--- src/rtl/vga_timing_pkg.sv ---
// Shared 640x480@60Hz timing constants and widths used by the scan unit
// and by the sprite units that consume its coordinates.
package vga_timing_pkg;

  localparam int CLK_DIV   = 4;
  localparam int H_DISPLAY = 640;
  localparam int H_FRONT   = 16;
  localparam int H_SYNC    = 96;
  localparam int H_BACK    = 48;
  localparam int V_DISPLAY = 480;
  localparam int V_FRONT   = 10;
  localparam int V_SYNC    = 2;
  localparam int V_BACK    = 33;

  localparam int H_TOTAL     = H_DISPLAY + H_FRONT + H_SYNC + H_BACK;
  localparam int V_TOTAL     = V_DISPLAY + V_FRONT + V_SYNC + V_BACK;
  localparam int HSYNC_START = H_DISPLAY + H_FRONT;
  localparam int HSYNC_END   = HSYNC_START + H_SYNC - 1;
  localparam int VSYNC_START = V_DISPLAY + V_FRONT;
  localparam int VSYNC_END   = VSYNC_START + V_SYNC - 1;

  localparam int COLOR_W = 8;
  localparam int COORD_W = 10;

  // Counter width for a divide-by-n counter; never narrower than one bit.
  function automatic int cnt_width(input int n);
    return (n > 1) ? $clog2(n) : 1;
  endfunction

endpackage

--- src/rtl/vga_pixel_divider.sv ---
// Divides the system clock down to the pixel rate: a one-clk p_tick every
// CLK_DIV clocks, plus the combinational advance strobe the counters use.
module vga_pixel_divider
  import vga_timing_pkg::*;
#(
  parameter int CLK_DIV = vga_timing_pkg::CLK_DIV
) (
  input  logic clk,
  input  logic reset,
  output logic advance,
  output logic p_tick
);

  localparam int DW = cnt_width(CLK_DIV);
  localparam logic [DW-1:0] DIV_LAST = DW'(CLK_DIV - 1);

  logic [DW-1:0] div_cnt_r;
  logic          p_tick_r;

  // advance lines up with the edge on which p_tick rises, so the counters
  // and p_tick change together.
  assign advance = (div_cnt_r == DIV_LAST);
  assign p_tick  = p_tick_r;

  // Free-running divide-by-CLK_DIV counter and registered pixel tick.
  always_ff @(posedge clk or negedge reset) begin
    if (!reset) begin
      div_cnt_r <= {DW{1'b0}};
      p_tick_r  <= 1'b0;
    end else begin
      if (advance) begin
        div_cnt_r <= {DW{1'b0}};
      end else begin
        div_cnt_r <= div_cnt_r + DW'(1);
      end
      p_tick_r <= advance;
    end
  end

endmodule

--- src/rtl/vga_scan_unit.sv ---
// VGA scan generator: pixel/line counters, sync decode and a one-pixel
// output pipeline keeping sync, video_on and colour aligned for the DAC.
module vga_scan_unit
  import vga_timing_pkg::*;
#(
  parameter int CLK_DIV   = vga_timing_pkg::CLK_DIV,
  parameter int H_DISPLAY = vga_timing_pkg::H_DISPLAY,
  parameter int H_FRONT   = vga_timing_pkg::H_FRONT,
  parameter int H_SYNC    = vga_timing_pkg::H_SYNC,
  parameter int H_BACK    = vga_timing_pkg::H_BACK,
  parameter int V_DISPLAY = vga_timing_pkg::V_DISPLAY,
  parameter int V_FRONT   = vga_timing_pkg::V_FRONT,
  parameter int V_SYNC    = vga_timing_pkg::V_SYNC,
  parameter int V_BACK    = vga_timing_pkg::V_BACK
) (
  input  logic               clk,
  input  logic               reset,
  input  logic [COLOR_W-1:0] color_in,
  output logic [COORD_W-1:0] x,
  output logic [COORD_W-1:0] y,
  output logic               p_tick,
  output logic               video_on,
  output logic               hsync,
  output logic               vsync,
  output logic               frame_tick,
  output logic [COLOR_W-1:0] rgb_out
);

  localparam logic [COORD_W-1:0] H_LAST   = COORD_W'(H_DISPLAY + H_FRONT + H_SYNC + H_BACK - 1);
  localparam logic [COORD_W-1:0] V_LAST   = COORD_W'(V_DISPLAY + V_FRONT + V_SYNC + V_BACK - 1);
  localparam logic [COORD_W-1:0] H_ACT    = COORD_W'(H_DISPLAY);
  localparam logic [COORD_W-1:0] V_ACT    = COORD_W'(V_DISPLAY);
  localparam logic [COORD_W-1:0] V_ACT_LAST = COORD_W'(V_DISPLAY - 1);
  localparam logic [COORD_W-1:0] HS_START = COORD_W'(H_DISPLAY + H_FRONT);
  localparam logic [COORD_W-1:0] HS_END   = COORD_W'(H_DISPLAY + H_FRONT + H_SYNC - 1);
  localparam logic [COORD_W-1:0] VS_START = COORD_W'(V_DISPLAY + V_FRONT);
  localparam logic [COORD_W-1:0] VS_END   = COORD_W'(V_DISPLAY + V_FRONT + V_SYNC - 1);

  logic               advance_s;
  logic [COORD_W-1:0] h_count_r;
  logic [COORD_W-1:0] v_count_r;
  logic               h_last_s;
  logic               v_last_s;
  logic               active_s;
  logic               hsync_raw_s;
  logic               vsync_raw_s;
  logic               video_on_r;
  logic               hsync_r;
  logic               vsync_r;
  logic               frame_tick_r;
  logic [COLOR_W-1:0] rgb_r;

  vga_pixel_divider #(
    .CLK_DIV (CLK_DIV)
  ) u_divider (
    .clk     (clk),
    .reset   (reset),
    .advance (advance_s),
    .p_tick  (p_tick)
  );

  assign h_last_s    = (h_count_r == H_LAST);
  assign v_last_s    = (v_count_r == V_LAST);
  assign active_s    = (h_count_r < H_ACT) && (v_count_r < V_ACT);
  assign hsync_raw_s = !((h_count_r >= HS_START) && (h_count_r <= HS_END));
  assign vsync_raw_s = !((v_count_r >= VS_START) && (v_count_r <= VS_END));

  // Horizontal and vertical scan counters, stepping once per pixel period.
  always_ff @(posedge clk or negedge reset) begin
    if (!reset) begin
      h_count_r <= {COORD_W{1'b0}};
      v_count_r <= {COORD_W{1'b0}};
    end else if (advance_s) begin
      if (h_last_s) begin
        h_count_r <= {COORD_W{1'b0}};
        if (v_last_s) begin
          v_count_r <= {COORD_W{1'b0}};
        end else begin
          v_count_r <= v_count_r + COORD_W'(1);
        end
      end else begin
        h_count_r <= h_count_r + COORD_W'(1);
      end
    end
  end

  // One-pixel output pipeline; frame_tick fires as the scan enters line V_DISPLAY.
  always_ff @(posedge clk or negedge reset) begin
    if (!reset) begin
      video_on_r   <= 1'b0;
      hsync_r      <= 1'b1;
      vsync_r      <= 1'b1;
      rgb_r        <= {COLOR_W{1'b0}};
      frame_tick_r <= 1'b0;
    end else begin
      frame_tick_r <= advance_s && h_last_s && (v_count_r == V_ACT_LAST);
      if (advance_s) begin
        video_on_r <= active_s;
        hsync_r    <= hsync_raw_s;
        vsync_r    <= vsync_raw_s;
        rgb_r      <= active_s ? color_in : {COLOR_W{1'b0}};
      end
    end
  end

  assign x          = h_count_r;
  assign y          = v_count_r;
  assign video_on   = video_on_r;
  assign hsync      = hsync_r;
  assign vsync      = vsync_r;
  assign frame_tick = frame_tick_r;
  assign rgb_out    = rgb_r;

endmodule

--- config.mk ---
export PLATFORM = ihp-sg13g2
export DESIGN_NAME = vga_scan_unit
export DESIGN_NICKNAME = d
export VERILOG_FILES = /design/src/rtl/vga_timing_pkg.sv /design/src/rtl/vga_pixel_divider.sv /design/src/rtl/vga_scan_unit.sv
export SDC_FILE = /design/constraint.sdc
export NUM_CORES = 1
export LEC_CHECK = 0
export BUFFER_PORTS_ARGS = -buffer_cell sg13g2_buf_4
export CAP_MARGIN = 20
export CORE_MARGIN = 30
export CORE_UTILIZATION = 39
export CTS_BUF_LIST = sg13g2_buf_8
export DETAILED_ROUTE_END_ITERATION = 12
export HOLD_SLACK_MARGIN = 0.15
export PLACE_DENSITY = 0.74
export SYNTH_ARGS = -nofsm -noshare
export SYNTH_HDL_FRONTEND = slang
export SYNTH_SLANG_ARGS = --single-unit
--- constraint.sdc ---
create_clock -name clk -period 1.3 [get_ports clk]
set_clock_uncertainty 0.15 [all_clocks]
set_input_delay 0.065 -clock clk [delete_from_list [all_inputs] [get_ports clk]]
set_output_delay 0.065 -clock clk [all_outputs]
set_load 0.005 [all_outputs]
--- ihp-sg13g2_excerpts/config.mk ---
# From ihp-sg13g2/config.mk (excerpt)
# The design's config.mk overrides what is set with ?=.
export DONT_USE_CELLS += \
sg13g2_lgcp_1 \
sg13g2_sighold \
sg13g2_slgcp_1 \
sg13g2_dfrbp_2
export IO_PLACER_V ?= Metal2
export IO_PLACER_H ?= Metal3
export MIN_ROUTING_LAYER    ?= Metal2
export MAX_ROUTING_LAYER    ?= Metal5
--- ihp-sg13g2_excerpts/tech.lef ---
# From ihp-sg13g2/lef/sg13g2_tech.lef (excerpt)
LAYER Metal1
  TYPE ROUTING ;
  DIRECTION HORIZONTAL ;
  PITCH 0.42 ;
  WIDTH 0.16 ;
END Metal1
LAYER Metal2
  TYPE ROUTING ;
  DIRECTION VERTICAL ;
  PITCH 0.48 ;
  WIDTH 0.20 ;
END Metal2
LAYER Metal3
  TYPE ROUTING ;
  DIRECTION HORIZONTAL ;
  PITCH 0.42 ;
  WIDTH 0.20 ;
END Metal3
LAYER Metal4
  TYPE ROUTING ;
  DIRECTION VERTICAL ;
  PITCH 0.48 ;
  WIDTH 0.20 ;
END Metal4
LAYER Metal5
  TYPE ROUTING ;
  DIRECTION HORIZONTAL ;
  PITCH 0.42 ;
  WIDTH 0.20 ;
END Metal5
# From ihp-sg13g2/lef/sg13g2_stdcell.lef (excerpt)
SITE CoreSite
  CLASS CORE ;
  SIZE 0.48 BY 3.78 ;
END CoreSite
--- ihp-sg13g2_excerpts/setRC.tcl ---
# From ihp-sg13g2/setRC.tcl (excerpt)
# kohm/um and pF/um, for estimates until the routed wires are extracted.
set_layer_rc -layer Metal2 -resistance 2.53519E-03 -capacitance 1.69121E-04
set_layer_rc -layer Metal3 -resistance 1.54329E-03 -capacitance 1.82832E-04
set_layer_rc -layer Metal4 -resistance 6.31424E-04 -capacitance 1.66454E-04
set_layer_rc -layer Metal5 -resistance 6.84051E-04 -capacitance 8.57431E-05
set_wire_rc -signal -resistance 2.07259E-03 -capacitance 1.73072E-04
set_wire_rc -clock -resistance 2.48603E-03 -capacitance 1.44812E-04
--- ihp-sg13g2_excerpts/cells.lib ---
/* An excerpt, not the whole library; the values are those that the flow read. It holds, for a
   selection of cell families, the type with the most total area after synthesis of the first run.
   Some cells of the worst setup path after synthesis of the first run are included. Some of that
   path's arcs have their delay table, with only the index points near the path's slews and loads.
   Where several tables fit an arc's edges, the slowest sets its delay; tables that set no delay on
   this path are left out. The other tables are samples, cut to their first index points. Other
   cells, attributes and tables are omitted. */
/* ihp-sg13g2/lib/sg13g2_stdcell_typ_1p20V_25C.lib */
library (sg13g2_stdcell_typ_1p20V_25C) {
  delay_model : table_lookup;
  capacitive_load_unit (1,pf);
  leakage_power_unit : "1pW";
  time_unit : "1ns";
  voltage_unit : "1V";
  input_threshold_pct_fall : 50;
  input_threshold_pct_rise : 50;
  nom_temperature : 25;
  nom_voltage : 1.2;
  output_threshold_pct_fall : 50;
  output_threshold_pct_rise : 50;
  slew_lower_threshold_pct_fall : 20;
  slew_lower_threshold_pct_rise : 20;
  slew_upper_threshold_pct_fall : 80;
  slew_upper_threshold_pct_rise : 80;
  operating_conditions (sg13g2_stdcell_typ_1p20V_25C) {
    process : 1;
    temperature : 25;
    voltage : 1.2;
  }
  power_lut_template (POWER_7x7ds1) {
    variable_1 : input_transition_time;
    variable_2 : total_output_net_capacitance;
  }
  lu_table_template (TIMING_DELAY_7x7ds1) {
    variable_1 : input_net_transition;
    variable_2 : total_output_net_capacitance;
  }
  power_lut_template (passive_POWER_7x1ds1) {
    variable_1 : input_transition_time;
  }
  cell (sg13g2_and4_2) {
    area : 16.3296;
    pin (X) {
      direction : "output";
      function : "(A*B*C*D)";
      max_capacitance : 0.6;
      timing () {
        related_pin : "D";
        timing_sense : positive_unate;
        timing_type : combinational;
        cell_rise (TIMING_DELAY_7x7ds1) {
          index_1 ("0.0186, 0.0966");
          index_2 ("0.001, 0.0468");
          values ( \
            "0.16799, 0.266941", \
            "0.1966, 0.295924" \
          );
        }
      }
    }
    pin (A) {
      direction : "input";
      capacitance : 0.00237367;
    }
    pin (B) {
      direction : "input";
      capacitance : 0.00249258;
    }
    pin (C) {
      direction : "input";
      capacitance : 0.00249039;
    }
    pin (D) {
      direction : "input";
      capacitance : 0.0024971;
    }
  }
  cell (sg13g2_dfrbpq_1) {
    area : 48.9888;
    cell_leakage_power : 510.516;
    pin (Q) {
      direction : "output";
      function : "IQ";
      max_capacitance : 0.3;
      timing () {
        related_pin : "CLK";
        timing_sense : non_unate;
        timing_type : rising_edge;
        cell_rise (TIMING_DELAY_7x7ds1) {
          index_1 ("0.0186, 0.0966");
          index_2 ("0.001, 0.0234");
          values ( \
            "0.156312, 0.221556", \
            "0.193883, 0.259702" \
          );
        }
      }
    }
    pin (CLK) {
      direction : "input";
      capacitance : 0.00276968;
      internal_power () {
        rise_power (passive_POWER_7x1ds1) {
          index_1 ("0.0186, 0.0966, 0.174");
          values ( \
            "0.0110468, 0.0106605, 0.0106869" \
          );
        }
      }
    }
    pin (D) {
      direction : "input";
      capacitance : 0.00141962;
    }
    pin (RESET_B) {
      direction : "input";
      capacitance : 0.00508666;
    }
    ff (IQ,IQN) {
      clear : "RESET_B'";
      clocked_on : "CLK";
      next_state : "D";
    }
  }
  cell (sg13g2_nand2_1) {
    area : 7.2576;
    cell_leakage_power : 81.2456;
    pin (Y) {
      direction : "output";
      function : "!(A*B)";
      max_capacitance : 0.3;
    }
    pin (A) {
      direction : "input";
      capacitance : 0.00288593;
    }
    pin (B) {
      direction : "input";
      capacitance : 0.00297812;
    }
  }
  cell (sg13g2_nand4_1) {
    area : 10.8864;
    pin (Y) {
      direction : "output";
      function : "!(A*B*C*D)";
      max_capacitance : 0.3;
      timing () {
        related_pin : "C";
        timing_sense : negative_unate;
        timing_type : combinational;
        cell_fall (TIMING_DELAY_7x7ds1) {
          index_1 ("0.0186, 0.0966");
          index_2 ("0.001, 0.0234, 0.039");
          values ( \
            "0.0791897, 0.257114, 0.379621", \
            "0.10484, 0.287102, 0.410026" \
          );
        }
      }
    }
    pin (A) {
      direction : "input";
      capacitance : 0.00287103;
    }
    pin (B) {
      direction : "input";
      capacitance : 0.00301034;
    }
    pin (C) {
      direction : "input";
      capacitance : 0.00302907;
    }
    pin (D) {
      direction : "input";
      capacitance : 0.00299934;
    }
  }
  cell (sg13g2_nor4_2) {
    area : 21.7728;
    pin (Y) {
      direction : "output";
      function : "!(A+B+C+D)";
      max_capacitance : 0.6;
      timing () {
        related_pin : "C";
        timing_sense : negative_unate;
        timing_type : combinational;
        cell_rise (TIMING_DELAY_7x7ds1) {
          index_1 ("0.0966, 0.174, 0.3294");
          index_2 ("0.001, 0.0468");
          values ( \
            "0.115165, 0.392629", \
            "0.13108, 0.416917", \
            "0.153907, 0.466131" \
          );
        }
      }
    }
    pin (A) {
      direction : "input";
      capacitance : 0.00575888;
    }
    pin (B) {
      direction : "input";
      capacitance : 0.00571716;
    }
    pin (C) {
      direction : "input";
      capacitance : 0.00567206;
    }
    pin (D) {
      direction : "input";
      capacitance : 0.00553397;
    }
  }
  cell (sg13g2_xnor2_1) {
    area : 14.5152;
    cell_leakage_power : 194.767;
    pin (Y) {
      direction : "output";
      function : "!(A^B)";
      max_capacitance : 0.3;
      internal_power () {
        related_pin : "B";
        rise_power (POWER_7x7ds1) {
          index_1 ("0.0186, 0.0966, 0.174");
          index_2 ("0.001, 0.0234, 0.039");
          values ( \
            "0.00795466, 0.0079216, 0.00774113", \
            "0.00761747, 0.00777512, 0.00773681", \
            "0.00762305, 0.00778906, 0.00773407" \
          );
        }
      }
    }
    pin (A) {
      direction : "input";
      capacitance : 0.00562179;
    }
    pin (B) {
      direction : "input";
      capacitance : 0.00508831;
    }
  }
  cell (sg13g2_xor2_1) {
    area : 14.5152;
    pin (X) {
      direction : "output";
      function : "(A^B)";
      max_capacitance : 0.3;
      timing () {
        related_pin : "B";
        timing_sense : positive_unate;
        timing_type : combinational;
        when : "!A";
        cell_rise (TIMING_DELAY_7x7ds1) {
          index_1 ("0.0966, 0.174, 0.3294");
          index_2 ("0.001, 0.0234, 0.039");
          values ( \
            "0.106176, 0.236836, 0.326459", \
            "0.127468, 0.258204, 0.347816", \
            "0.158904, 0.289961, 0.379787" \
          );
        }
      }
    }
    pin (A) {
      direction : "input";
      capacitance : 0.00574527;
    }
    pin (B) {
      direction : "input";
      capacitance : 0.00513561;
    }
  }
}
After elaboration in Yosys (flattened, before gate mapping)
Cells that the tools add are included.
{"block": "totals", "ff_bits": 35, "in_bits": 10, "output_inout_bits": 33, "wordCells": 34}
{"block": "classes", "add_sub_neg": 3, "order_cmp": 6, "eq_ne": 4, "muxes": 4, "n_reduce_logical": 8}
{"operator": "10-bit by 1-bit adder with 10-bit output, second input constant", "count": 2}
{"operator": "10-bit equality test, second input constant", "count": 2}
{"operator": "10-bit two-way mux", "count": 2}
{"operator": "10-bit by 9-bit equality test with 1-bit output, second input constant", "count": 1}
{"operator": "10-bit greater-or-equal comparator, second input constant", "count": 1}
{"operator": "10-bit by 9-bit greater-or-equal comparator with 1-bit output, second input constant", "count": 1}
{"operator": "10-bit <= comparator, second input constant", "count": 1}
{"operator": "10-bit by 9-bit <= comparator with 1-bit output, second input constant", "count": 1}
{"operator": "10-bit < comparator, second input constant", "count": 1}
{"operator": "10-bit by 9-bit < comparator with 1-bit output, second input constant", "count": 1}
{"operator": "8-bit two-way mux", "count": 1}
{"operator": "1-bit logical AND", "count": 5}
{"operator": "2-bit by 1-bit adder with 2-bit output, second input constant", "count": 1}
{"operator": "2-bit equality test, second input constant", "count": 1}
{"operator": "1-bit zero test", "count": 2}
{"operator": "2-bit two-way mux", "count": 1}
{"operator": "2-bit AND reduction", "count": 1}

Logic depth before layout (Yosys ltp)
Gate-level depths: netlist of the first run.
{"block": "logic_depth", "depth_word": 3, "ltp_mapped": 5, "depth_no_buf": 4}

Cells and area by module
A second synthesis of the first run with hierarchy kept.
{"block": "hier_totals", "cells_unflattened": 164, "hier_area_um2": 3057.3}
{"module": "vga_scan_unit", "n_inst": 1, "cells_each": 158, "area_each_um2": 2881.3, "seq_area_each_um2": 1567.6}
{"module": "vga_pixel_divider", "n_inst": 1, "cells_each": 6, "area_each_um2": 176.0, "seq_area_each_um2": 147.0}

Worst setup path before layout of the first run
No wires, ideal clock.
{"block": "synth_path", "kind": "reg-to-reg", "startpoint": "reg u_divider.div_cnt_r[0]", "endpoint": "reg v_count_r[8] (netlist: y[8])", "setup_ns": 0.124, "t_arrival_ns": 0.939, "required_ns": 1.026, "setup_slack_ns": 0.087, "stages_incl_launch_ff": 5, "path_buffers": 0, "period_less_slack_ns": 1.213, "path_cell_list": "dfrbpq_1 > and4_2 > nand4_1 > nor4_2 > xor2_1"}
{"block": "synth_between", "elab_chain_cells": 2}
{"element": "from (decl)", "line": "vga_pixel_divider.sv:17", "rtl": "logic [DW-1:0] div_cnt_r;"}
{"element": "from (signal assigned)", "line": "vga_pixel_divider.sv:28", "rtl": "div_cnt_r <= {DW{1'b0}};"}
{"element": "from (signal assigned)", "line": "vga_pixel_divider.sv:32", "rtl": "div_cnt_r <= {DW{1'b0}};"}
{"element": "from (signal assigned)", "line": "vga_pixel_divider.sv:34", "rtl": "div_cnt_r <= div_cnt_r + DW'(1);"}
{"element": "2-bit equality test", "line": "vga_pixel_divider.sv:22", "rtl": "assign advance = (div_cnt_r == DIV_LAST);"}
{"element": "2-bit AND reduction (no source line)"}
{"element": "to (signal assigned)", "line": "vga_scan_unit.sv:72", "rtl": "v_count_r <= {COORD_W{1'b0}};"}
{"element": "to (signal assigned)", "line": "vga_scan_unit.sv:77", "rtl": "v_count_r <= {COORD_W{1'b0}};"}
{"element": "to (signal assigned)", "line": "vga_scan_unit.sv:79", "rtl": "v_count_r <= v_count_r + COORD_W'(1);"}
{"element": "to (decl)", "line": "vga_scan_unit.sv:41", "rtl": "logic [COORD_W-1:0] v_count_r;"}
No other way between the ends.
A chain may end at the register's enable or synchronous reset.

Final worst setup path of the first run
{"block": "layout_path", "startpoint": "reg h_count_r[1] (netlist: x[1])", "endpoint": "reg v_count_r[8] (netlist: y[8])"}
{"block": "layout_between", "elab_chain_cells": 2}
{"element": "from (decl)", "line": "vga_scan_unit.sv:40", "rtl": "logic [COORD_W-1:0] h_count_r;"}
{"element": "from (signal assigned)", "line": "vga_scan_unit.sv:71", "rtl": "h_count_r <= {COORD_W{1'b0}};"}
{"element": "from (signal assigned)", "line": "vga_scan_unit.sv:75", "rtl": "h_count_r <= {COORD_W{1'b0}};"}
{"element": "from (signal assigned)", "line": "vga_scan_unit.sv:82", "rtl": "h_count_r <= h_count_r + COORD_W'(1);"}
{"element": "10-bit equality test", "line": "vga_scan_unit.sv:62", "rtl": "assign h_last_s = (h_count_r == H_LAST);"}
{"element": "2-bit AND reduction (no source line)"}
No other way between the ends.

Cells and area after synthesis of the first run, for the excerpt's cell types
{"cell": "dfrbpq_1", "count": 35, "total_area_um2": 1714.6}
{"cell": "xnor2_1", "count": 12, "total_area_um2": 174.2}
{"cell": "nand2_1", "count": 22, "total_area_um2": 159.7}
{"cell": "nand4_1", "count": 12, "total_area_um2": 130.6}
{"cell": "xor2_1", "count": 3, "total_area_um2": 43.5}
{"cell": "nor4_2", "count": 1, "total_area_um2": 21.8}
{"cell": "and4_2", "count": 1, "total_area_um2": 16.3}
{"cell": "types not in the excerpt (18)", "count": 96, "total_area_um2": 832.7}
{"cell": "total", "count": 182, "total_area_um2": 3093.5}

Cell delays on the worst setup path before layout of the first run
No wires, ideal clock.
{"block": "synth_launch", "kind": "reg-to-reg", "launch_clk_at_ns": 0.0000}
{"cell": "dfrbpq_1", "pins": "CLK->Q", "edges": "rise->rise", "in_slew_ns": 0.0000, "fanout": 6, "load_cap_pF": 0.0200, "cell_delay_ns": 0.2027, "t_out_ns": 0.2027}
{"cell": "and4_2", "pins": "D->X", "edges": "rise->rise", "in_slew_ns": 0.0902, "fanout": 4, "load_cap_pF": 0.0139, "cell_delay_ns": 0.2223, "t_out_ns": 0.4249}
{"cell": "nand4_1", "pins": "C->Y", "edges": "rise->fall", "in_slew_ns": 0.0637, "fanout": 5, "load_cap_pF": 0.0179, "cell_delay_ns": 0.2302, "t_out_ns": 0.6552}
{"cell": "nor4_2", "pins": "C->Y", "edges": "fall->rise", "in_slew_ns": 0.2316, "fanout": 1, "load_cap_pF": 0.0052, "cell_delay_ns": 0.1668, "t_out_ns": 0.8219}
{"cell": "xor2_1", "pins": "B->X", "edges": "rise->rise", "in_slew_ns": 0.1286, "fanout": 1, "load_cap_pF": 0.0014, "cell_delay_ns": 0.1174, "t_out_ns": 0.9393}
{"block": "synth_capture", "t_arrival_ns": 0.9393, "required_ns": 1.0258, "setup_slack_ns": 0.0865}

==> metrics.md, run 1 <==
| Metric | Value |
|---|---|
| Number of global-route vias before repair | between 1.5k and 2k |
| WS Path Type | reg2reg |
| Die W | 149.1 um |
| Metal4 routed WL | about 110 um |
| # diodes | 0 |
| First-pass GRT wire length | approximately 10000 um |
| Synth top area cells | dfrbpq_1 55%, xnor2_1 5.6%, nand2_1 5.2% |
| Element type at the critical path end | flip-flop |
| Slew at the pin closest to its max-slew limit | 297.9 ps |
| H-Tree Depth | 3 |
| RSZ-0062 raised after global routing | yes |
| Total GRT Usage | 4.258% |
| Worst-path fanout max | 5 |
| Core Footprint | about 7700 um2 |
| Max-fanout violation count | 0 |
| Crit-path slowest cell | dfrbpq_1 |
| Hold Crit Class | reg2reg |
| Max cap viols | 0 |
| Initial core utilization | roughly two fifths |
| Mapped Avg Cell Area | 17.00 um2 |
| CTS sink cnt | 35 |
| Ys Warns | 1 |
| Peak VDD IR | 5.309 mV |
| Crit path required time | between 1000 and 1500 ps |
| Largest stage delay, worst path | 230 ps |
| Largest net degree at the start of global routing | 9 |
| Initial antenna violation count | 0 |
| Routed Antenna Nets | 0 |
| Max_slew headroom | approximately 88% |
| I/O pin count | 43 |
| Clk pin slew, worst setup/hold paths | 30 ps |
| Final setup viols | 0 |
| Critical Path AT | 1140 ps |
| Skew-Pair Late Insertion Delay | approximately 170 ps |
| Via count | 1538 |
| Synth unique cells | 25 |
| Max-slew violations | 0 |
| I/O Buffers | between 40 and 50 |
| Metal2 Wirelength | 3589 um |
| Fin area | 4318 um2 |
| Placement Cell Area | 3856 um2 |
| DRC | 0 |
| CP cell instances | and4_2 -> nand4_1 -> buf_2 -> nor4_2 -> xor2_1 |
| Metal3 wire length | roughly 3000 um |
| Final period util | 95.77% |
| Routed wire length | between 6000 and 7000 um |
| DR WL/cell | 24.70 um |
| Setup crit start kind | flip-flop |
| Final Net Count | 280 |
| Synth-to-layout area growth | 39.59% |
| Tap Cells | 0 |
| Row count | 23 |
| Final hold vios | 0 |
| Design Power | between 2 and 2.5 mW |
| TritonCTS Buffers | 9 |
| Outcome | finished clean |
| CTS tree | done |
| Die footprint | around 22000 um2 |
| Max Freq | 803.2 MHz |
| Syn nets | ~190 |
| PD cells | roughly 540 nW/um2 |
| GP Congestion | between 0.5 and 0.6 |
| Area of the multi-input gates | 1227 um2 |
| Remaining Overflow, GRT | 0 |
| Seq. cell area | ~1700 um2 |
| Top cell type's share of synthesized area | between 50% and 60% |
| Syn Inst Count | between 150 and 200 |
| Leak Pwr | between 200 and 250 nW |
| Number of synthesized register bits | 35 |
| Vias/cell | 5.634 |
| Ratio of cells with drive above 1 in the final layout | between 20% and 30% |
| Register area share after synthesis | between 50% and 60% |
| Fillcell total | ~430 |
| Die height | about 150 um |
| Hpwl dp | roughly 5300 um |
| Tmin final | ~1200 ps |
| Drt pass-1 iters | 4 |
| Iter 0 DRT Violations | 63 |
| Synth area leader | dfrbpq_1 |
| Root Buffer | buf_8 |
| Longest Clk Path Bufs | 2 |
| Synthesized cell area | ~3100 um2 |
## critical path, delay by kind of cell (launching register included)
| family | cells | cell delay (ps) |
|---|---|---|
| xor gates and xnor gates | 1 | 120 |
| buffers and inverters | 1 | 130 |
| and+or+nand+nor | 3 | 480 |
| DFF | 1 | 230 |
## synth_stat cells, drive strengths merged
library cell	count
and4	3
or4	3
xor2	3
nand3b	2
buf	3
o21ai	17
a21oi	3
nand2b	2
nor4	8
and2	3
a22oi	2
inv	24
xnor2	12
or2	2
dfrbpq	35
nand4	12
and3	3
a221oi	2
nor2b	3
nor2	10
nand2	22
nand3	2
nor3	6
## state kept, by name, indices dropped and copies added (netlist names)
| signal | flops |
|---|---|
| x | 10 |
| y | 10 |
| u_divider.div_cnt_r | 2 |
| u_divider.p_tick | 1 |
| frame_tick | 1 |
| video_on | 1 |
| vsync | 1 |
| rgb_out | 8 |
| hsync | 1 |
## layout make-up
class | count | area share (%)
sequential | 35 | 39.71
clock inverter | 5 | 0.6303
multi-input combinational | 120 | 28.40
clock buffer | 9 | 4.916
timing repair buffer | 80 | 23.32
inverter | 24 | 3.025
## placed cells by master (no fill, tap or decap)
cell,instances
nand2_1,22
and4_2,1
xnor2_1,12
a21oi_1,3
a221oi_1,2
and3_1,3
nor3_1,6
buf_2,2
nor4_1,7
and2_1,3
dfrbpq_1,35
dlygate4sd3_1,13
inv_1,29
or4_1,3
nand4_1,12
buf_8,9
xor2_1,3
buf_1,23
o21ai_1,17
nand3b_1,2
nor2_1,10
nand2b_1,2
a22oi_1,2
or2_1,2
nand3_1,2
and4_1,2
nor4_2,1
nor2b_1,3
buf_4,42
## kinds of logic (layout without fill, tap and decap cells)
| family | count (synthesis) | count (layout) | synth area share [%] |
|---|---|---|---|
| DFF | 35 | 35 | 55.43 |
| buffers and inverters | 27 | 118 | 4.927 |
| AOI/OAI and AO/OA | 24 | 24 | 7.505 |
| xor gates and xnor gates | 15 | 15 | 7.038 |
| and+or+nand+nor | 81 | 81 | 25.10 |
## final timing paths
| path | start | to | slack [ps] | cells after the start |
|---|---|---|---|---|
| worst max register to register | x[1] | y[8] | 60 | 5 |
| min in group asynchronous | reset | y[4] | 330 | 2 |
| worst min register to register | rgb_out[2] | rgb_out[2] | 140 | 2 |
| max in group asynchronous | reset | rgb_out[3] | 380 | 3 |
| worst min-delay path | rgb_out[2] | rgb_out[2] | 140 | 2 |
| worst max-delay path | x[1] | y[8] | 60 | 5 |
## power by group
group          switching [mW]  internal (mW)  total [mW]
logic                  0.0301         0.0503      0.0804
clock network           0.303          0.519       0.821
registers             0.00396           1.45        1.45
## metrics by stage
| step | TNS (ps) | util, % | cells | setup WS [ps] | hold WS (ps) |
|---|---|---|---|---|---|
| floorplan | 0 | - | 182 | 86.51 | 12.01 |
| global placement | 0 | 49.94 | 245 | 78.05 | 92.09 |
| detailed placement | 0 | 49.94 | 245 | 47.23 | 92.25 |
| CTS | 0 | 55.79 | 272 | 39.04 | 150.4 |
| global route | -20.06 | 55.93 | 273 | -20.06 | 170.1 |
| finish | 0 | 55.93 | 273 | 55.00 | 143.5 |
## layer usage
metal	track usage (%)	vias up	share of wire, %
Metal1	-	835	-
Metal5	0	-	0
Metal2	10.47	685	53
Metal4	0	0	1.6
Metal3	6.938	18	45
## what timing repair did
action | 4_1_cts | 5_1_grt
setup buffers | 0 | 1
hold buffers | 13 | 0
endpoints found under the hold margin | 14 | 0
gates resized for setup | 0 | 2
endpoints found under the setup margin | 0 | 8
Note: power is estimated with default switching activity, not from simulation.
==> run 2: changes to the inputs <==
ABC_AREA = 1   (was default)
CORE_ASPECT_RATIO = 1.2   (was default)
PLACE_DENSITY = 0.75   (was 0.74)
REMOVE_ABC_BUFFERS = 1   (was default)
==> metrics.md, run 2 <==
| Metric | Value |
|---|---|
| Outcome | finished clean |
| Min setup slack post-route | 79.97 ps (+24.97 ps) |
| Hold depth | 2 (unchanged) |
| DR WL/cell | 23.77 um (-3.7%) |
| Clk pin slew, worst setup/hold paths | 30 ps (about the same) |
| Remaining Overflow, GRT | 0 (unchanged) |
| Die height | 154.5 um (+3.7%) |
| Largest stage delay, worst path | 180 ps (-50 ps) |
| Core Footprint | 7098 um2 (-8.1%) |
| Peak VDD IR | 3.405 mV (-36%) |
| Hpwl dp | 4919 um (-6.8%) |
| Vias/cell | 5.090 (-9.6%) |
| Crit path required time | 1200 ps (about the same) |
| Via count | 1354 (-12%) |
| Design Power | 2.328 mW (-0.97%) |
| WS Path Type | reg2reg |
| Final period util | 93.85% (-1.9 points) |
| # diodes | 0 (unchanged) |
| Row count | 24 (+4.3%) |
| Synth unique cells | 22 (-12%) |
| Leak Pwr | 212.5 nW (-12%) |
| Setup crit start kind | flip-flop |
| Skew-Pair Late Insertion Delay | 170 ps (about the same) |
| Final core utilization | 58.92% (+3.0 points) |
| Cell with the most instances after synthesis | dfrbpq_1 |
| First-pass GRT wire length | 9828 um (-5.7%) |
| Routed Antenna Nets | 0 (unchanged) |
| Number of global-route vias before repair | 1498 (-8.3%) |
| Synth area leader | dfrbpq_1 |
| Syn Inst Count | 173 (-4.9%) |
| Routed wire length | 6324 um (-6.2%) |
| CP cell instances | nand2_1 -> nor2b_1 -> nand3_1 -> nor3_2 -> buf_8 -> nand3_1 -> xnor2_1 |
| Max-fanout violation count | 0 (unchanged) |
| Final Net Count | 273 (-2.5%) |
| Fillcell total | 395 (-7.9%) |
| Initial core utilization | 40.90% (+0.83 points) |
| Total GRT Usage | 4.194% (-0.064 points) |
| Ys Warns | 1 (unchanged) |
| Final hold vios | 0 (unchanged) |
| H-Tree Depth | 3 (unchanged) |
| Slew at the pin closest to its max-slew limit | 213.6 ps (-84.33 ps) |
| Largest net degree at the start of global routing | 9 (unchanged) |
| Synth-to-layout area growth | 44.06% |
| Max-slew violations | 0 (unchanged) |
| CTS tree | done |
| Hold Crit Class | reg2reg |
| Final setup viols | 0 (unchanged) |
| Critical Path AT | 1120 ps (-20 ps) |
| Synth top area cells | dfrbpq_1 59%, nand2_1 5.8%, inv_1 4.7% |
| DRC | 0 (unchanged) |
| Synthesized cell area | 2903 um2 (-6.2%) |
| Ratio of cells with drive above 1 in the final layout | 23.68% (+3.5 points) |
| PD cells | 556.7 nW/um2 (+2.3%) |
| Worst-path fanout max | 7 (+2) |
| Drt pass-1 iters | 4 (unchanged) |
| Post-synth top flop | dfrbpq_1 |
| Initial antenna violation count | 0 (unchanged) |
| Max_slew headroom | 91.48% (+3.4 points) |
| Commonest cells post-synth | 35 x dfrbpq_1, 25 x inv_1, 23 x nand2_1 |
| CTS sink cnt | 35 (unchanged) |
| Tap Cells | 0 (unchanged) |
| Most Frequent Cell on Critical Path | nand3_1 |
| Die W | 138.8 um (-6.9%) |
| Max Freq | 819.7 MHz (+2.0%) |
| I/O Buffers | 42 (unchanged) |
| Register area share after synthesis | 59.06% (+3.6 points) |
| Setup_tns | 0 ps (unchanged) |
| Commonest cells after routing, fill and taps aside | 42 x buf_4, 35 x dfrbpq_1, 29 x inv_1 |
| Commonest non-fill, non-tap cell in the layout | buf_4 |
| Reg2Reg Depth | 7 (+2) |
| Post-Place Setup Slack | -2.876 ps (-50.10 ps) |
| Top cell type's share of synthesized area | 59.06% (+3.6 points) |
| Tmin final | 1220 ps (-24.97 ps) |
| Crit-path slowest cell | dfrbpq_1 |
| Mapped Avg Cell Area | 16.78 um2 (-1.3%) |
| Longest Clk Path Bufs | 2 (unchanged) |
| Iter 0 DRT Violations | 52 (-17%) |
| Max cap viols | 0 (unchanged) |
| I/O pin count | 43 (unchanged) |
| Root Buffer | buf_8 |
| Number of synthesized register bits | 35 (unchanged) |
| Element type at the critical path end | flip-flop |
| TritonCTS Buffers | 9 (unchanged) |
| Die footprint | 21440 um2 (-3.5%) |
| GP Congestion | 0.5080 (+1.1%) |
## run 2: cell count changes after synthesis, sizes merged, moves of 3 or more
cell,delta
nand4,-11
nor2b,+5
nor4,-5
nand3,+13
xnor2,-4
nor3,+5
and4,-3
and3,-3
or4,-3
## run 2: final timing paths
path / from / endpoint / slack, ps
setup reg to reg: x[1] / y[5] / 80
max in group asynchronous: reset / rgb_out[1] / 300
hold reg to reg: rgb_out[3] / rgb_out[3] / 150
hold / removal: rgb_out[3] / rgb_out[3] / 150
min in group asynchronous: reset / x[6] / 340
setup / recovery: x[1] / y[5] / 80
## run 2: what timing repair did
| action | CTS | global route |
|---|---|---|
| setup endpoints to repair | 2 | 12 |
| pin swaps | 1 | 4 |
| setup buffers | 1 | 2 |
| hold endpoints to repair | 23 | 0 |
| gates resized for setup | 0 | 7 |
| hold buffers | 12 | 0 |
| gates cloned | 0 | 0 |
## run 2: area by class of cell
class | count | area, um2 | share of cell area (%)
Clock buffer | 9 | 212.3 | 5.076
Clock inverter | 5 | 27.22 | 0.6508
Sequential cell | 35 | 1715 | 41.00
Multi-Input combinational cell | 110 | 1045 | 24.99
Inverter | 26 | 148.8 | 3.557
Timing Repair Buffer | 81 | 1034 | 24.73
## run 2: cell families (layout without fill, tap and decap cells)
family          after synthesis  after routing  share of synthesized area [%]
simple gates                 80             80                          23.75
flops                        35             35                          59.06
buf+inv                      28            121                          5.813
compound gates               20             20                          6.375
xor+xnor                     10             10                          5.000
## run 2: worst max-delay path, delay by kind of cell (launching register included)
family                 cells  cell delay, ps
flip-flops                 1             180
AND/OR/NAND/NOR            5             530
buffers and inverters      1             110
XOR/XNOR                   1             120
## run 2: power breakdown
group	switching, mW	internal, mW
sequential	0.00417	1.45
clock	0.286	0.518
combinational	0.0269	0.0468
## run 2: metrics by stage
stage               hold WS [ps]  std cells  cell area [um2]
floorplan                  12.01        171             2881
global placement           80.75        237             3681
detailed placement         84.20        237             3681
CTS                        158.3        264             4140
global route               172.9        266             4182
finish                     152.1        266             4182
## run 2: layer usage
metal	routed length, um	global-route usage (%)
Metal5	0	0
Metal3	2566	6.112
Metal2	3733	11.28
Metal4	24	0
==> run 3: changes to the inputs <==
GPL_TIMING_DRIVEN = 0   (was default)
MAX_ROUTING_LAYER = Metal4   (was default)
==> metrics.md, run 3 (synthesis results as in run 2) <==
| Metric | Value |
|---|---|
| Final period util | 97.53% (+3.7 points) |
| Critical Path AT | 1160 ps (+40 ps) |
| PD cells | 553.3 nW/um2 (-0.61%) |
| Max Freq | 788.7 MHz (-3.8%) |
| Tmin final | 1268 ps (+47.80 ps) |
| Remaining Overflow, GRT | 0 (unchanged) |
| Critical Path Start | u_divider.div_cnt_r[0] |
| Core Footprint | 7098 um2 (unchanged) |
| Metal2 Wirelength | 3712 um (-0.56%) |
| Die footprint | 21440 um2 (unchanged) |
| CTS sink cnt | 35 (unchanged) |
| Max cap viols | 0 (unchanged) |
| Peak VDD IR | 5.923 mV (+74%) |
| Worst path buffer plus inverter count | 3 (+2) |
| Final hold vios | 0 (unchanged) |
| Max_slew headroom | 90.71% (-0.77 points) |
| I/O pin count | 43 (unchanged) |
| Ratio of cells with drive above 1 in the final layout | 29.21% (+5.5 points) |
| Design Power | 2.339 mW (+0.47%) |
| CP cell instances | nand2_2 -> inv_4 -> buf_8 -> nand3_1 -> buf_1 -> nor3_2 -> and2_1 -> nor2_1 -> nor2_1 |
| Max-fanout violation count | 0 (unchanged) |
| Skew-Pair Late Insertion Delay | 170 ps (about the same) |
| Die height | 154.5 um (unchanged) |
| Final Net Count | 274 (+0.37%) |
| Initial antenna violation count | 0 (unchanged) |
| Clk pin slew, worst setup/hold paths | 30 ps (about the same) |
| Die W | 138.8 um (unchanged) |
| Total GRT Usage | 5.672% (+1.5 points) |
| Slew at the pin closest to its max-slew limit | 232.9 ps (+19.31 ps) |
| DR WL/cell | 24.30 um (+2.2%) |
| Commonest non-fill, non-tap cell in the layout | buf_4 |
| Most Frequent Cell on Critical Path | nor2_1 |
| Area of the multi-input gates | 1074 um2 (+2.8%) |
| Crit-path slowest cell | dfrbpq_2 |
| Longest Clk Path Bufs | 2 (unchanged) |
| Commonest cells after routing, fill and taps aside | 44 x buf_4, 30 x inv_1, 27 x dfrbpq_1 |
| Leak Pwr | 208.0 nW (-2.1%) |
| Layout Cells excl Fill | 267 (+0.38%) |
| Row count | 24 (unchanged) |
| Critical R2R Launch | u_divider.div_cnt_r[0] |
| Initial core utilization | 40.90% (unchanged) |
| DP Cell Count | 222 (-6.3%) |
| Tap Cells | 0 (unchanged) |
| Root Buffer | buf_8 |
| Min setup slack post-route | 32.17 ps (-47.80 ps) |
| Largest net degree at the start of global routing | 9 (unchanged) |
| Largest stage delay, worst path | 190 ps (about the same) |
| Worst-path fanout max | 5 (-2) |
| Vias/cell | 5.378 (+5.7%) |
| WS Path Type | reg2reg |
| H-Tree Depth | 3 (unchanged) |
| GP Congestion | 0.6241 (+23%) |
| Element type at the critical path end | flip-flop |
| Number of global-route vias before repair | 1416 (-5.5%) |
| Final setup viols | 0 (unchanged) |
| Crit path required time | 1190 ps (about the same) |
| Iter 0 DRT Violations | 59 (+13%) |
| Hpwl dp | 4625 um (-6.0%) |
| Post-Place Setup Slack | -456.8 ps (-453.9 ps) |
| Seq. cell area | 1729 um2 (+0.85%) |
| Metal4 routed WL | 84 um (+250%) |
| DRC | 0 (unchanged) |
| Hold Crit Class | reg2reg |
| CTS tree | done |
| Routed Antenna Nets | 0 (unchanged) |
| Via count | 1436 (+6.1%) |
| Metal3 wire length | 2691 um (+4.9%) |
| I/O Buffers | 42 (unchanged) |
| # diodes | 0 (unchanged) |
| Setup crit start kind | flip-flop |
| TritonCTS Buffers | 9 (unchanged) |
| RSZ-0062 raised after global routing | yes |
| Fillcell total | 393 (-0.51%) |
| Outcome | finished clean |
| Top delay family on crit path | simple AND/OR/NAND/NOR gates |
| Max-slew violations | 0 (unchanged) |
| First-pass GRT wire length | 9547 um (-2.9%) |
| Synth-to-layout area growth | 45.62% |
| Routed wire length | 6488 um (+2.6%) |
| Hold wc startpoint | rgb_out[3] |
| Drt pass-1 iters | 4 (unchanged) |
-- run 3: final cells by class --
type | count | share of cell area [%]
timing repair buffer | 82 | 24.55
clock inverter | 5 | 0.6438
clock buffer | 9 | 5.021
inverter | 26 | 3.476
sequential | 35 | 40.90
multi-input combinational | 110 | 25.41
-- run 3: worst reg2reg max path, stage delays in order, from the launching register on --
cell and delay [ps]:
dfrbpq_2 190, nand2_2 70, inv_4 40, buf_8 70
nand3_1 140, buf_1 120, nor3_2 130, and2_1 140
nor2_1 40, nor2_1 70
-- run 3: worst paths after layout --
kind                                                to  slack (ps)  cells past startpoint
worst max-delay path                              x[9]          30                      9
worst max register to register                    x[9]          30                      9
max in group asynchronous                   frame_tick         280                      4
min in group asynchronous       u_divider.div_cnt_r[1]         160                      2
worst min register to register              rgb_out[3]         150                      2
worst min-delay path                        rgb_out[3]         150                      2
-- run 3: power by group --
group          total [mW]  internal [mW]  switching, mW
clock network       0.818          0.519          0.299
registers            1.45           1.45        0.00402
logic              0.0698         0.0427         0.0271
total                2.34           2.01          0.330
-- run 3: timing repair --
item                                    CTS  global route
endpoints found under the setup margin   14            22
endpoints found under the hold margin    10             0
pin swaps                                 4             5
resized for setup                        11            17
setup buffers                             8            13
hold buffers                             10             0
-- run 3: through the flow --
step                TNS, ps  utilization [%]  area, um2  hold WS, ps
finish                    0            59.56       4228        150.0
global route         -105.3            59.56       4228        175.6
CTS                       0            57.26       4064        151.5
detailed placement    -4372            50.10       3556        82.77
global placement      -3937            49.18       3491        80.25
floorplan            -217.3                -       2881        12.01
-- run 3: metal layers --
metal / global-route usage [%] / vias to the layer above / part of all wire [%]
Metal1: - / 775 / -
Metal3: 6.324 / 22 / 41
Metal2: 10.49 / 639 / 57
Metal5: - / - / 0
Metal4: 0 / 0 / 1.3
